### src/rtl/riscv_pkg.sv
// Shared definitions for the 8-bit RISC-V pipeline:
// opcodes, ALU op encodings and the ID/EX register bundle.
package riscv_pkg;

    localparam int XLEN   = 8;
    localparam int REG_AW = 5;

    localparam logic [6:0] OPC_RTYPE  = 7'b0110011;
    localparam logic [6:0] OPC_LOAD   = 7'b0000011;
    localparam logic [6:0] OPC_STORE  = 7'b0100011;
    localparam logic [6:0] OPC_BRANCH = 7'b1100011;

    localparam logic [1:0] ALUOP_MEM    = 2'b00;
    localparam logic [1:0] ALUOP_BRANCH = 2'b01;
    localparam logic [1:0] ALUOP_RTYPE  = 2'b10;

    typedef struct packed {
        logic              valid;
        logic [1:0]        alu_op;
        logic [9:0]        funct;
        logic              alu_src;
        logic              reg_write;
        logic              mem_read;
        logic              mem_write;
        logic              mem_to_reg;
        logic              branch;
        logic [XLEN-1:0]   rs1_data;
        logic [XLEN-1:0]   rs2_data;
        logic [XLEN-1:0]   imm;
        logic [REG_AW-1:0] rs1;
        logic [REG_AW-1:0] rs2;
        logic [REG_AW-1:0] rd;
    } id_ex_t;

    // Full-width sign-extended immediate; callers keep the low XLEN bits.
    function automatic logic [31:0] imm_gen(input logic [31:0] i);
        logic [31:0] r;
        r = '0;
        unique case (i[6:0])
            OPC_LOAD:   r = {{20{i[31]}}, i[31:20]};
            OPC_STORE:  r = {{20{i[31]}}, i[31:25], i[11:7]};
            OPC_BRANCH: r = {{19{i[31]}}, i[31], i[7], i[30:25], i[11:8], 1'b0};
            default:    r = '0;
        endcase
        return r;
    endfunction

endpackage

### src/rtl/main_decoder.sv
// Main control decoder: opcode to control bits.
// Unknown opcodes decode to all-zero control with legal=0.
module main_decoder
    import riscv_pkg::*;
(
    input  logic [6:0] opcode,
    output logic [1:0] alu_op,
    output logic       alu_src,
    output logic       reg_write,
    output logic       mem_read,
    output logic       mem_write,
    output logic       mem_to_reg,
    output logic       branch,
    output logic       legal
);

    always_comb begin
        alu_op     = ALUOP_MEM;
        alu_src    = 1'b0;
        reg_write  = 1'b0;
        mem_read   = 1'b0;
        mem_write  = 1'b0;
        mem_to_reg = 1'b0;
        branch     = 1'b0;
        legal      = 1'b0;
        unique case (1'b1)
            (opcode == OPC_RTYPE): begin
                alu_op    = ALUOP_RTYPE;
                reg_write = 1'b1;
                legal     = 1'b1;
            end
            (opcode == OPC_LOAD): begin
                alu_op     = ALUOP_MEM;
                alu_src    = 1'b1;
                mem_read   = 1'b1;
                mem_to_reg = 1'b1;
                reg_write  = 1'b1;
                legal      = 1'b1;
            end
            (opcode == OPC_STORE): begin
                alu_op    = ALUOP_MEM;
                alu_src   = 1'b1;
                mem_write = 1'b1;
                legal     = 1'b1;
            end
            (opcode == OPC_BRANCH): begin
                alu_op = ALUOP_BRANCH;
                branch = 1'b1;
                legal  = 1'b1;
            end
            default: legal = 1'b0;
        endcase
    end

endmodule

### src/rtl/id_ex_stage.sv
// ID/EX boundary: decode, immediate gen, load-use hazard
// detection and the ID/EX pipeline register.
module id_ex_stage
    import riscv_pkg::*;
(
    input  logic              clk,
    input  logic              rst_n,
    input  logic              id_valid,
    input  logic [31:0]       id_instr,
    input  logic [XLEN-1:0]   id_rs1_data,
    input  logic [XLEN-1:0]   id_rs2_data,
    input  logic              ex_stall,
    input  logic              flush,
    output logic              load_use_stall,
    output logic              ex_valid,
    output logic [1:0]        ex_alu_op,
    output logic [9:0]        ex_funct,
    output logic              ex_alu_src,
    output logic              ex_reg_write,
    output logic              ex_mem_read,
    output logic              ex_mem_write,
    output logic              ex_mem_to_reg,
    output logic              ex_branch,
    output logic [XLEN-1:0]   ex_rs1_data,
    output logic [XLEN-1:0]   ex_rs2_data,
    output logic [XLEN-1:0]   ex_imm,
    output logic [REG_AW-1:0] ex_rs1,
    output logic [REG_AW-1:0] ex_rs2,
    output logic [REG_AW-1:0] ex_rd
);

    logic [6:0]        opcode;
    logic [REG_AW-1:0] id_rs1, id_rs2, id_rd;
    logic [1:0]        dec_alu_op;
    logic              dec_alu_src, dec_reg_write, dec_mem_read;
    logic              dec_mem_write, dec_mem_to_reg, dec_branch;
    logic              dec_legal, uses_rs2, live;
    logic [31:0]       imm_full;
    id_ex_t            ex_q, ex_d;

    assign opcode   = id_instr[6:0];
    assign id_rs1   = id_instr[19:15];
    assign id_rs2   = id_instr[24:20];
    assign id_rd    = id_instr[11:7];
    assign imm_full = imm_gen(id_instr);
    assign uses_rs2 = (opcode == OPC_RTYPE) || (opcode == OPC_STORE)
                   || (opcode == OPC_BRANCH);

    main_decoder u_dec (
        .opcode     (opcode),
        .alu_op     (dec_alu_op),
        .alu_src    (dec_alu_src),
        .reg_write  (dec_reg_write),
        .mem_read   (dec_mem_read),
        .mem_write  (dec_mem_write),
        .mem_to_reg (dec_mem_to_reg),
        .branch     (dec_branch),
        .legal      (dec_legal)
    );

    always_comb begin
        load_use_stall = id_valid && ex_q.valid && ex_q.mem_read
                      && (ex_q.rd != '0)
                      && ((ex_q.rd == id_rs1)
                          || (uses_rs2 && (ex_q.rd == id_rs2)));
    end

    assign live = id_valid && dec_legal;

    always_comb begin
        ex_d = ex_q;
        if (!ex_stall) begin
            if (flush || load_use_stall) begin
                ex_d = '0;
            end else begin
                ex_d.valid      = live;
                ex_d.alu_op     = live ? dec_alu_op : ALUOP_MEM;
                ex_d.funct      = {id_instr[31:25], id_instr[14:12]};
                ex_d.alu_src    = live && dec_alu_src;
                ex_d.reg_write  = live && dec_reg_write;
                ex_d.mem_read   = live && dec_mem_read;
                ex_d.mem_write  = live && dec_mem_write;
                ex_d.mem_to_reg = live && dec_mem_to_reg;
                ex_d.branch     = live && dec_branch;
                ex_d.rs1_data   = id_rs1_data;
                ex_d.rs2_data   = id_rs2_data;
                ex_d.imm        = imm_full[XLEN-1:0];
                ex_d.rs1        = id_rs1;
                ex_d.rs2        = id_rs2;
                ex_d.rd         = id_rd;
            end
        end
    end

    always_ff @(posedge clk) begin
        if (!rst_n) ex_q <= '0;
        else        ex_q <= ex_d;
    end

    assign ex_valid      = ex_q.valid;
    assign ex_alu_op     = ex_q.alu_op;
    assign ex_funct      = ex_q.funct;
    assign ex_alu_src    = ex_q.alu_src;
    assign ex_reg_write  = ex_q.reg_write;
    assign ex_mem_read   = ex_q.mem_read;
    assign ex_mem_write  = ex_q.mem_write;
    assign ex_mem_to_reg = ex_q.mem_to_reg;
    assign ex_branch     = ex_q.branch;
    assign ex_rs1_data   = ex_q.rs1_data;
    assign ex_rs2_data   = ex_q.rs2_data;
    assign ex_imm        = ex_q.imm;
    assign ex_rs1        = ex_q.rs1;
    assign ex_rs2        = ex_q.rs2;
    assign ex_rd         = ex_q.rd;

endmodule

### config.mk
export PLATFORM = asap7
export DESIGN_NAME = id_ex_stage
export DESIGN_NICKNAME = d
export VERILOG_FILES = /design/src/rtl/riscv_pkg.sv /design/src/rtl/main_decoder.sv /design/src/rtl/id_ex_stage.sv
export SDC_FILE = /design/constraint.sdc
export NUM_CORES = 1
export LEC_CHECK = 0
export ABC_AREA = 1
export ABC_CLOCK_PERIOD_IN_PS = 550
export BUFFER_PORTS_ARGS = -buffer_cell BUFx3_ASAP7_75t_R
export CORE_ASPECT_RATIO = 0.5
export CORE_UTILIZATION = 58
export CORNER = BC
export CTS_BUF_LIST = BUFx4_ASAP7_75t_R BUFx8_ASAP7_75t_R BUFx16f_ASAP7_75t_R
export CTS_CLUSTER_SIZE = 16
export DETAILED_ROUTE_END_ITERATION = 6
export PLACE_DENSITY = 0.88
export SKIP_LAST_GASP = 1
export SLEW_MARGIN = 10
export SYNTH_ARGS = -nofsm -noshare
export SYNTH_HDL_FRONTEND = slang
export SYNTH_HIERARCHICAL = 1
export SYNTH_MINIMUM_KEEP_SIZE = 0
export SYNTH_SLANG_ARGS = --single-unit
### constraint.sdc
# times in ps, capacitances in fF
create_clock -name clk -period 550 [get_ports clk]
set_clock_uncertainty 20 [all_clocks]
set_input_delay 110 -clock clk [delete_from_list [all_inputs] [get_ports clk]]
set_output_delay 110 -clock clk [all_outputs]
set_load 1 [all_outputs]
==> flow_metrics.py, run 1 <==
metrics = {
    "power": {
        "clkPwrFrac_pct": 31.7,
        "p_leak_nw": 39.41,
        "p_total_w": 0.0003443,
        "switchingPower_w": 0.0001020,
        "ir_worst_vdd_mv": 2.532,
        "switching_share_pct": 29.64,
        "p_seq_share_pct": 48.4,
        "power.density_nw_per_um2": 5697,
        "combPwrFrac_pct": 19.9,
        "p_int_w": 0.0002422,
    },
    "cells_and_area": {
        "syn2layout_area_growth_pct": 22.05,
        "post-route-util_pct": 74.78,
        "fin_nets": 558,
        "largest_register_ffs": 10,
        "drive_above_1_share_pct": 32.94,
        "diodes": 0,
    },
    "timing": {
        "fmax_mhz": 2866,
        "max-slew-margin-rel_pct": 14.51,
        "whs_ps": 25.85,
        "rsz0062_at_grt": "no",
        "fin_tns_setup_ps": 0,
        "finalHoldViolCount": 0,
        "finalMaxSlewViolations": 0,
        "setup_viol": 0,
        "fin_crit_ps": 348.9,
        "worstMarginPinSlew_ps": 273.6,
        "final.period_utilization_pct": 63.43,
    },
    "grt": {
        "grt_pass1_vias": 3492,
        "overflow": 0,
        "grt_usage_pct": 9.336,
        "grt_pass1_wl_um": 1504,
        "grt_max_degree": 56,
    },
    "cts": {
        "numCtsBuffers": 9,
        "clock_path_buffers": 2,
        "clk_pin_slew_ps": 16,
        "clk_latency_ps": 45,
        "cts-root-buf": "BUFx4",
        "numClockSinks": 58,
        "cts_setup_buffers": 0,
        "hold_buffers": 0,
        "ctsHtreeMaxLevel": 3,
        "ctsResizeCount": 0,
        "cts_tree": "built",
    },
    "setup_path": {
        "endpoint_kind": "primary output",
        "reg2regPathDepth": 9,
        "crit_chain": "BUFx3, INVx1, AOI21x1, NAND2x1, NOR2x1, NAND2x1, NAND2x1, AND2x2, BUFx3",
        "rr_startpoint": "ex_rd[2]",
        "cp_max_fo": 5,
        "cp-start-kind": "input port",
        "reg2reg_to": "ex_rs1[3]",
        "critPathSlowestCell": "AND2x2",
        "worst_path_largest_cell_delay_ps": 16,
        "crit_top_cell": "NAND2x1",
        "critPathKind": "in2out",
        "worstPathRequired_ps": 420,
        "ff2ff_setup_slack_ps": 300,
        "critical_path_arrival_ps": 219,
    },
    "floorplan": {
        "dieWidth_um": 15.07,
        "die_h_um": 8.533,
        "core_sq_um": 80.82,
        "io_pins": 112,
        "die_area_sq_um": 128.6,
        "initial_core_util_pct": 61.27,
        "fp-row-count": 23,
    },
    "logic_synthesis": {
        "synth-xor-area-share_pct": 3.239,
        "yosysUniqueCellTypes": 24,
        "postSynthCellCount": 403,
        "synth_area_per_cell_sq_um": 0.1229,
        "syn-num-nets": 456,
        "ys_ff_latch": 58,
        "synthAdderAreaFrac_pct": 0,
        "yosysWarnings": 33,
        "syn_area_sq_um": 49.51,
        "synth-seq-area-share_pct": 34.16,
        "synth_comb_area_leader": "simple AND/OR/NAND/NOR gates",
        "synth_compound_area_share_pct": 18.58,
        "yosys.area_share.simple_pct": 33.24,
    },
    "route": {
        "wl_m3_um": 406,
        "drtIter0Drc": 76,
        "wl_per_cell_um": 1.662,
        "routed-wl-m4_um": 105,
        "firstDrtPassIters": 2,
        "routed-via-count": 3547,
        "via_per_inst": 6.379,
        "routed_wl_um": 924,
        "wirelength_m2_um": 342,
        "route.detailed.drc": 0,
        "ant_nets": 0,
    },
    "run_status": {
        "status": "completed",
    },
    "placement": {
        "io_buffers": 111,
        "gp_congestion": 0.5252,
        "dp_hpwl_um": 711,
    },
    "min_path": {
        "holdPathEnd": "ex_funct[5]",
        "holdCritStartpoint": "ex_funct[5]",
        "hold_path_depth": 2,
        "min_path_type": "reg2reg",
    },
    "job": {
        "cap_viol_max_count": 0,
    },
}
-- per-stage QoR --
stage               cell area, sq um  worst slack (ps)  std cells
floorplan                      49.51             237.4        403
global placement               59.02             205.1        540
detailed placement             59.02             202.4        540
CTS                            60.43             202.2        556
global route                   60.43             196.8        556
finish                         60.43             201.1        556
-- worst max-delay path: cells and delay by family --
kind / cells / cell delay (ps)
AOI/OAI and AO/OA: 1 / 11
buffers and inverters: 3 / 40
and+or+nand+nor: 5 / 56
-- power groups by stage --
stage	clock network, W	registers (W)	logic (W)
final	0.000109	0.000167	0.0000686
after global routing	0.000115	0.000167	0.0000713
after global placement	0	0.000172	0.0000682
after floorplan	0	0.000172	0.0000442
after CTS	0.000110	0.000167	0.0000688
after detailed placement	0	0.000172	0.0000687
-- how the worst max path moves through the flow --
stage	to	slack (ps)	startpoint	cells after the start
floorplan	load_use_stall	237	id_instr[22]	6
global placement	load_use_stall	205	id_instr[5]	9
detailed placement	load_use_stall	202	id_instr[5]	9
CTS	load_use_stall	202	id_instr[5]	9
global route	load_use_stall	197	id_instr[5]	9
finish	load_use_stall	201	id_instr[5]	9
-- layout by cell type, fill, tap and decap left out --
cell type,n
AND4x1,2
XOR2x2,6
DFFHQNx1,58
AND2x2,12
BUFx4,10
XNOR2x2,4
AND3x1,5
BUFx3,116
NOR3x1,2
AOI21x1,61
NAND3x1,34
NAND2x1,83
AND5x1,1
NOR2x2,2
OAI21x1,4
INVx2,11
OR4x1,1
OA21x2,1
OAI22x1,2
NAND2x2,3
INVx1,66
INVx3,3
NOR2x1,9
AO21x1,14
-- cell families after synthesis --
group / count (synthesis)
xor+xnor: 10
flops: 58
compound gates: 82
buf+inv: 99
simple gates: 154
-- cell type report --
class	count	area [sq um]
Clock buffer	10	1.021
Inverter	74	3.353
Fill cell	428	20.38
Tap cell	46	1.341
Clock inverter	6	0.3937
Sequential cell	58	16.91
Timing Repair Buffer	116	10.15
Multi-Input combinational cell	246	27.26
-- Yosys cell counts, drive strengths merged --
| cell type | instances | area share [%] |
|---|---|---|
| NAND2 | 86 | 16 |
| AND3 | 5 | 0.88 |
| BUF | 25 | 4.1 |
| AND4 | 2 | 0.41 |
| XOR2 | 6 | 1.9 |
| OR4 | 1 | 0.21 |
| OAI22 | 2 | 0.59 |
| OA21 | 1 | 0.21 |
| NOR3 | 2 | 0.65 |
| XNOR2 | 4 | 1.3 |
| DFFHQN | 58 | 34 |
| AND2 | 12 | 2.1 |
| NAND3 | 34 | 11 |
| AND5 | 1 | 0.24 |
| NOR2 | 11 | 2.2 |
| AO21 | 14 | 2.5 |
| OAI21 | 4 | 0.94 |
| AOI21 | 61 | 14 |
| INV | 74 | 6.7 |
-- routing by layer --
| layer | global-route usage (%) | up-vias | part of all wire (%) |
|---|---|---|---|
| M6 | 0 | 0 | 0 |
| M7 | 0 | - | 0 |
| M1 | - | 1451 | - |
| M4 | 4.734 | 68 | 11 |
| M5 | 4.549 | 0 | 7.5 |
| M3 | 17.15 | 202 | 44 |
| M2 | 19.56 | 1826 | 37 |
Note: power is estimated with default switching activity, not from simulation.
==> inputs of run 2 (changes only) <==
--- a/config.mk
+++ b/config.mk
@@ -6,15 +6,15 @@
 export NUM_CORES = 1
 export LEC_CHECK = 0
 export ABC_AREA = 1
-export ABC_CLOCK_PERIOD_IN_PS = 550
+export ABC_CLOCK_PERIOD_IN_PS = 340
 export BUFFER_PORTS_ARGS = -buffer_cell BUFx3_ASAP7_75t_R
 export CORE_ASPECT_RATIO = 0.5
-export CORE_UTILIZATION = 58
+export CORE_UTILIZATION = 53
 export CORNER = BC
 export CTS_BUF_LIST = BUFx4_ASAP7_75t_R BUFx8_ASAP7_75t_R BUFx16f_ASAP7_75t_R
 export CTS_CLUSTER_SIZE = 16
 export DETAILED_ROUTE_END_ITERATION = 6
-export PLACE_DENSITY = 0.88
+export PLACE_DENSITY = 0.82
 export SKIP_LAST_GASP = 1
 export SLEW_MARGIN = 10
 export SYNTH_ARGS = -nofsm -noshare
==> constraint.sdc (replaced) <==
# times in ps, capacitances in fF
create_clock -name clk -period 340 [get_ports clk]
set_clock_uncertainty 20 [all_clocks]
set_input_delay 68 -clock clk [delete_from_list [all_inputs] [get_ports clk]]
set_output_delay 68 -clock clk [all_outputs]
set_load 1 [all_outputs]
==> run 2 against run 1 <==
Routed wire length grew 4.4%; power up 70%; critical path type is now reg2out; highest routed layer unchanged; via count about the same.
==> flow_metrics.py, run 2 (synthesized netlist as in run 1, its figures left out) <==
metrics = {
    "floorplan": {
        "dieWidth_um": 15.67,
        "initial_core_util_pct": 53.91,
        "io_pins": 112,
        "fp-row-count": 25,
        "die_area_sq_um": 138.4,
        "core_sq_um": 91.85,
        "die_h_um": 8.835,
    },
    "setup_path": {
        "reg2reg_to": "ex_valid",
        "worstPathRequired_ps": 252,
        "critical_path_arrival_ps": 191,
        "reg2regPathDepth": 9,
        "rr_startpoint": "ex_rd[2]",
        "endpoint_kind": "primary output",
        "critPathKind": "reg2out",
        "cp-start-kind": "flip-flop",
        "cp_max_fo": 3,
        "ff2ff_setup_slack_ps": 109,
    },
    "grt": {
        "grt_pass1_wl_um": 1584,
        "grt_max_degree": 60,
        "grt_pass1_vias": 3534,
        "grt_usage_pct": 9.075,
        "overflow": 0,
    },
    "run_status": {
        "status": "completed",
    },
    "route": {
        "route.detailed.drc": 0,
        "routed_wl_um": 965,
        "wl_per_cell_um": 1.711,
        "firstDrtPassIters": 3,
        "drtIter0Drc": 41,
        "ant_nets": 0,
        "routed-via-count": 3545,
        "via_per_inst": 6.285,
    },
    "min_path": {
        "holdCritStartpoint": "rst_n",
        "min_path_type": "in2reg",
        "hold_path_depth": 3,
        "holdPathEnd": "ex_imm[7]",
    },
    "cts": {
        "cts_setup_buffers": 0,
        "ctsResizeCount": 0,
        "hold_buffers": 0,
        "clock_path_buffers": 2,
        "clk_pin_slew_ps": 15,
        "cts-root-buf": "BUFx4",
        "ctsHtreeMaxLevel": 3,
        "cts_tree": "built",
        "numCtsBuffers": 9,
        "numClockSinks": 58,
        "clk_latency_ps": 45,
    },
    "timing": {
        "fmax_mhz": 3579,
        "setup_viol": 0,
        "finalHoldViolCount": 0,
        "rsz0062_at_grt": "no",
        "final.period_utilization_pct": 82.17,
        "max-slew-margin-rel_pct": 58.03,
        "fin_tns_setup_ps": 0,
        "worstMarginPinSlew_ps": 134.3,
        "fin_crit_ps": 279.4,
        "finalMaxSlewViolations": 0,
    },
    "placement": {
        "dp.cells": 548,
        "dp_hpwl_um": 734.9,
        "io_buffers": 111,
        "gp_congestion": 0.5388,
    },
    "cells_and_area": {
        "final_common_cell": "BUFx3",
        "diodes": 0,
        "largest_register_ffs": 10,
        "stdcell_count": 564,
        "syn2layout_area_growth_pct": 24.06,
        "final_cell_mix": "BUFx3, NAND2x1, INVx1, AOI21x1, DFFHQNx1",
        "fin_nets": 562,
        "drive_above_1_share_pct": 33.46,
    },
    "job": {
        "cap_viol_max_count": 0,
    },
    "power": {
        "power.density_nw_per_um2": 9555,
        "ir_worst_vdd_mv": 2.525,
        "p_leak_nw": 40.22,
    },
}
-- run 2: changes by cell type in the layout (fill, tap and decap cells not counted), sizes merged --
cell | previous run | this run
INV | 80 | 76
BUF | 126 | 134
-- run 2: worst max path at each step --
stage / end / slack (ps) / from / cells past startpoint
5_1_grt: load_use_stall / 53 / ex_rd[2] / 7
3_5_place_dp: load_use_stall / 80 / id_instr[5] / 9
3_3_place_gp: load_use_stall / 80 / id_instr[5] / 9
6_report: load_use_stall / 61 / ex_rd[2] / 7
4_1_cts: load_use_stall / 60 / ex_rd[2] / 7
2_1_floorplan: ex_imm[0] / 105 / id_instr[22] / 10
-- run 2: power breakdown --
part / internal [W] / switching [W] / leakage [nW] / total [W]
combinational: 0.0000490 / 0.0000633 / 29.4 / 0.000112
clock: 0.000112 / 0.0000930 / 1.30 / 0.000205
sequential: 0.000266 / 0.00000337 / 9.50 / 0.000270
total: 0.000427 / 0.000160 / 40.2 / 0.000587
-- run 2: area by class of cell --
type                            instances  area [sq um]
Multi-Input combinational cell        246         27.26
Clock buffer                           14         1.575
Inverter                               74         3.353
Tap cell                               50         1.458
Fill cell                             534         30.43
Clock inverter                          2        0.1312
Sequential cell                        58         16.91
Timing Repair Buffer                  120         10.73
-- run 2: layer usage --
| metal | part of all wire, % | routed length (um) | global-route usage (%) | vias to the layer above |
|---|---|---|---|---|
| M7 | 0 | 0 | 0 | - |
| M4 | 8.7 | 84 | 4.306 | 79 |
| M2 | 39 | 373 | 19.10 | 1825 |
| M5 | 6.6 | 64 | 4.092 | 0 |
| M3 | 46 | 443 | 16.97 | 182 |
| M1 | - | - | - | 1459 |
| M6 | 0 | 0 | 0 | 0 |
-- run 2: metrics by stage --
step | utilization [%] | hold slack, ps | power, W | setup slack, ps | cell area, sq um
CTS | 66.87 | 17.38 | 0.0005912 | 59.50 | 61.43
finish | 66.87 | 18.53 | 0.0005869 | 60.62 | 61.43
global route | 66.87 | 16.72 | 0.0006033 | 53.03 | 61.43
floorplan | - | 24.10 | 0.0003493 | 104.9 | 49.51
detailed placement | 65.02 | 25.47 | 0.0003907 | 79.50 | 59.72
global placement | 65.02 | 24.86 | 0.0003900 | 79.73 | 59.72
-- run 2: critical path, stage by stage, from the launching register on --
cell and delay [ps]:
DFFHQNx1 50, XOR2x2 27, NAND2x1 10, NOR2x1 8, NAND2x1 12, NAND2x1 9, AND2x2 16, BUFx3 12
==> inputs of run 3 (changes only) <==
--- a/config.mk
+++ b/config.mk
@@ -6,7 +6,7 @@
 export NUM_CORES = 1
 export LEC_CHECK = 0
 export ABC_AREA = 1
-export ABC_CLOCK_PERIOD_IN_PS = 340
+export ABC_CLOCK_PERIOD_IN_PS = 260
 export BUFFER_PORTS_ARGS = -buffer_cell BUFx3_ASAP7_75t_R
 export CORE_ASPECT_RATIO = 0.5
 export CORE_UTILIZATION = 53
==> constraint.sdc (replaced) <==
# times in ps, capacitances in fF
create_clock -name clk -period 260 [get_ports clk]
set_clock_uncertainty 20 [all_clocks]
set_input_delay 52 -clock clk [delete_from_list [all_inputs] [get_ports clk]]
set_output_delay 52 -clock clk [all_outputs]
set_load 1 [all_outputs]
==> run 3 against run 2 <==
Sequential power grew 30%; power up 28%; final area grew 0.12%; sequential share of layout area barely moved; count of clock-buffer cells in the layout fell by 2; core utilization rose by 0.079 points; worst hold slack worse by 16 ps; global-route usage down 0.19 points; setup slack got worse by 59 ps; register-to-register slack got worse by 92 ps; critical path depth unchanged; largest cell class unchanged; largest power group unchanged.
==> flow_metrics.py, run 3 (synthesized netlist as in run 1, its figures left out) <==
metrics = {
    "route": {
        "routed_wl_um": 949,
        "via_per_inst": 6.273,
        "wirelength_m2_um": 382,
        "ant_nets": 0,
        "routed-via-count": 3544,
        "wl_m3_um": 432,
        "firstDrtPassIters": 3,
        "drtIter0Drc": 63,
        "route.detailed.drc": 0,
        "routed-wl-m4_um": 78,
        "wl_per_cell_um": 1.680,
    },
    "timing": {
        "setup_viol": 0,
        "finalHoldViolCount": 0,
        "rsz0062_at_grt": "yes",
        "final.period_utilization_pct": 99.50,
        "worstMarginPinSlew_ps": 76.65,
        "fmax_mhz": 3866,
        "whs_ps": 2.636,
        "fin_tns_setup_ps": 0,
        "fin_crit_ps": 258.7,
        "max-slew-margin-rel_pct": 76.05,
        "finalMaxSlewViolations": 0,
    },
    "setup_path": {
        "cp_max_fo": 3,
        "reg2reg_to": "ex_reg_write",
        "ff2ff_setup_slack_ps": 17,
        "critPathSlowestCell": "DFFHQNx1",
        "critical_path_arrival_ps": 187,
        "critPathTopFamily": "simple AND/OR/NAND/NOR gates",
        "worstPathRequired_ps": 188,
        "endpoint_kind": "primary output",
        "rr_startpoint": "ex_rd[2]",
        "cp-start-kind": "flip-flop",
        "worst_path_largest_cell_delay_ps": 48,
        "critPathKind": "reg2out",
        "cp.buffers_inverters": 1,
        "reg2regPathDepth": 10,
        "crit_chain": "XOR2x2, NAND2x1, NOR2x1, NAND2x1, NAND2x1, AND2x2, BUFx3",
        "crit_top_cell": "NAND2x1",
    },
    "cts": {
        "hold_buffers": 0,
        "numCtsBuffers": 9,
        "numClockSinks": 58,
        "clock_path_buffers": 2,
        "cts_tree": "built",
        "ctsHtreeMaxLevel": 3,
        "clk_pin_slew_ps": 15,
        "ctsResizeCount": 0,
        "cts-root-buf": "BUFx4",
        "clk_latency_ps": 45,
    },
    "cells_and_area": {
        "fin_nets": 564,
        "syn2layout_area_growth_pct": 24.20,
        "drive_above_1_share_pct": 33.59,
        "stdcell_count": 565,
        "final_cell_mix": "BUFx3, NAND2x1, INVx1, AOI21x1, DFFHQNx1",
        "final_common_cell": "BUFx3",
        "fillerInstances": 529,
        "largest_register_ffs": 10,
        "diodes": 0,
    },
    "power": {
        "p_leak_nw": 40.32,
        "ir_worst_vdd_mv": 3.616,
        "power.density_nw_per_um2": 12200,
    },
    "floorplan": {
        "initial_core_util_pct": 53.91,
        "die_h_um": 8.835,
        "io_pins": 112,
        "die_area_sq_um": 138.4,
        "core_sq_um": 91.85,
        "dieWidth_um": 15.67,
        "fp-row-count": 25,
    },
    "run_status": {
        "status": "completed",
    },
    "min_path": {
        "hold_path_depth": 3,
        "holdCritStartpoint": "rst_n",
        "holdPathEnd": "ex_imm[5]",
        "min_path_type": "in2reg",
    },
    "placement": {
        "dp_hpwl_um": 749.7,
        "dp.cells": 549,
        "gp_congestion": 0.5367,
        "io_buffers": 111,
    },
    "grt": {
        "grt_max_degree": 30,
        "grt_usage_pct": 8.883,
        "grt_pass1_wl_um": 1566,
        "overflow": 0,
        "grt_pass1_vias": 3525,
    },
    "job": {
        "cap_viol_max_count": 0,
    },
}
## run 3: cell count changes in the layout (fill, tap and decap cells not counted), sizes merged
cell	before	now
INV	76	77
## run 3: worst max-delay path by stage
stage,startpoint,endpoint,cells after the start,slack (ps)
final,ex_rd[2],load_use_stall,7,1
after global routing,ex_rd[0],load_use_stall,7,-5
after CTS,ex_rd[2],load_use_stall,7,-0.4
after floorplan,id_instr[22],ex_imm[0],10,41
after global placement,id_instr[5],ex_branch,11,14
after detailed placement,id_instr[5],ex_valid,11,11
## run 3: metrics by stage
stage	setup slack, ps	instance area, sq um	utilization (%)	power, W
5_1_grt	-5.048	61.50	66.95	0.0007699
6_report	1.306	61.50	66.95	0.0007502
3_3_place_gp	13.79	59.87	65.17	0.0005102
4_1_cts	-0.4102	61.41	66.86	0.0007542
2_1_floorplan	40.91	49.51	-	0.0004567
3_5_place_dp	11.29	59.87	65.17	0.0005109
## run 3: area by class of cell
type | count | area (sq um) | share of cell area (%)
clock buffer | 12 | 1.371 | 2.229
tap | 50 | 1.458 | 2.371
clock inverter | 3 | 0.1750 | 0.2845
multi-input combinational | 246 | 27.26 | 44.33
timing repair buffer | 122 | 10.96 | 17.83
inverter | 74 | 3.353 | 5.453
sequential | 58 | 16.91 | 27.50
## run 3: power by group
group | internal, W | switching (W) | total [W]
registers | 0.000348 | 0.00000433 | 0.000352
clock network | 0.000129 | 0.000122 | 0.000251
logic | 0.0000643 | 0.0000826 | 0.000147
## run 3: worst reg2reg max path, delay by kind of cell, from the launching register on
kind,cells,stage delay (ps)
AOI/OAI and AO/OA,2,27
buffers and inverters,2,41
xor gates and xnor gates,1,27
DFF,1,48
and+or+nand+nor,5,70
## run 3: timing repair
| action | 4_1_cts | 5_1_grt |
|---|---|---|
| setup buffers | 0 | 1 |
| endpoints found under the setup margin | 1 | 1 |
| pin swaps | 2 | 5 |
## run 3: metal layers
layer / track usage, % / vias up / share of wire (%)
M7: 0 / - / 0
M6: 0 / 0 / 0
M5: 3.379 / 0 / 5.8
M4: 3.906 / 80 / 8.2
M3: 16.65 / 191 / 46
M2: 19.45 / 1811 / 40
M1: - / 1462 / -
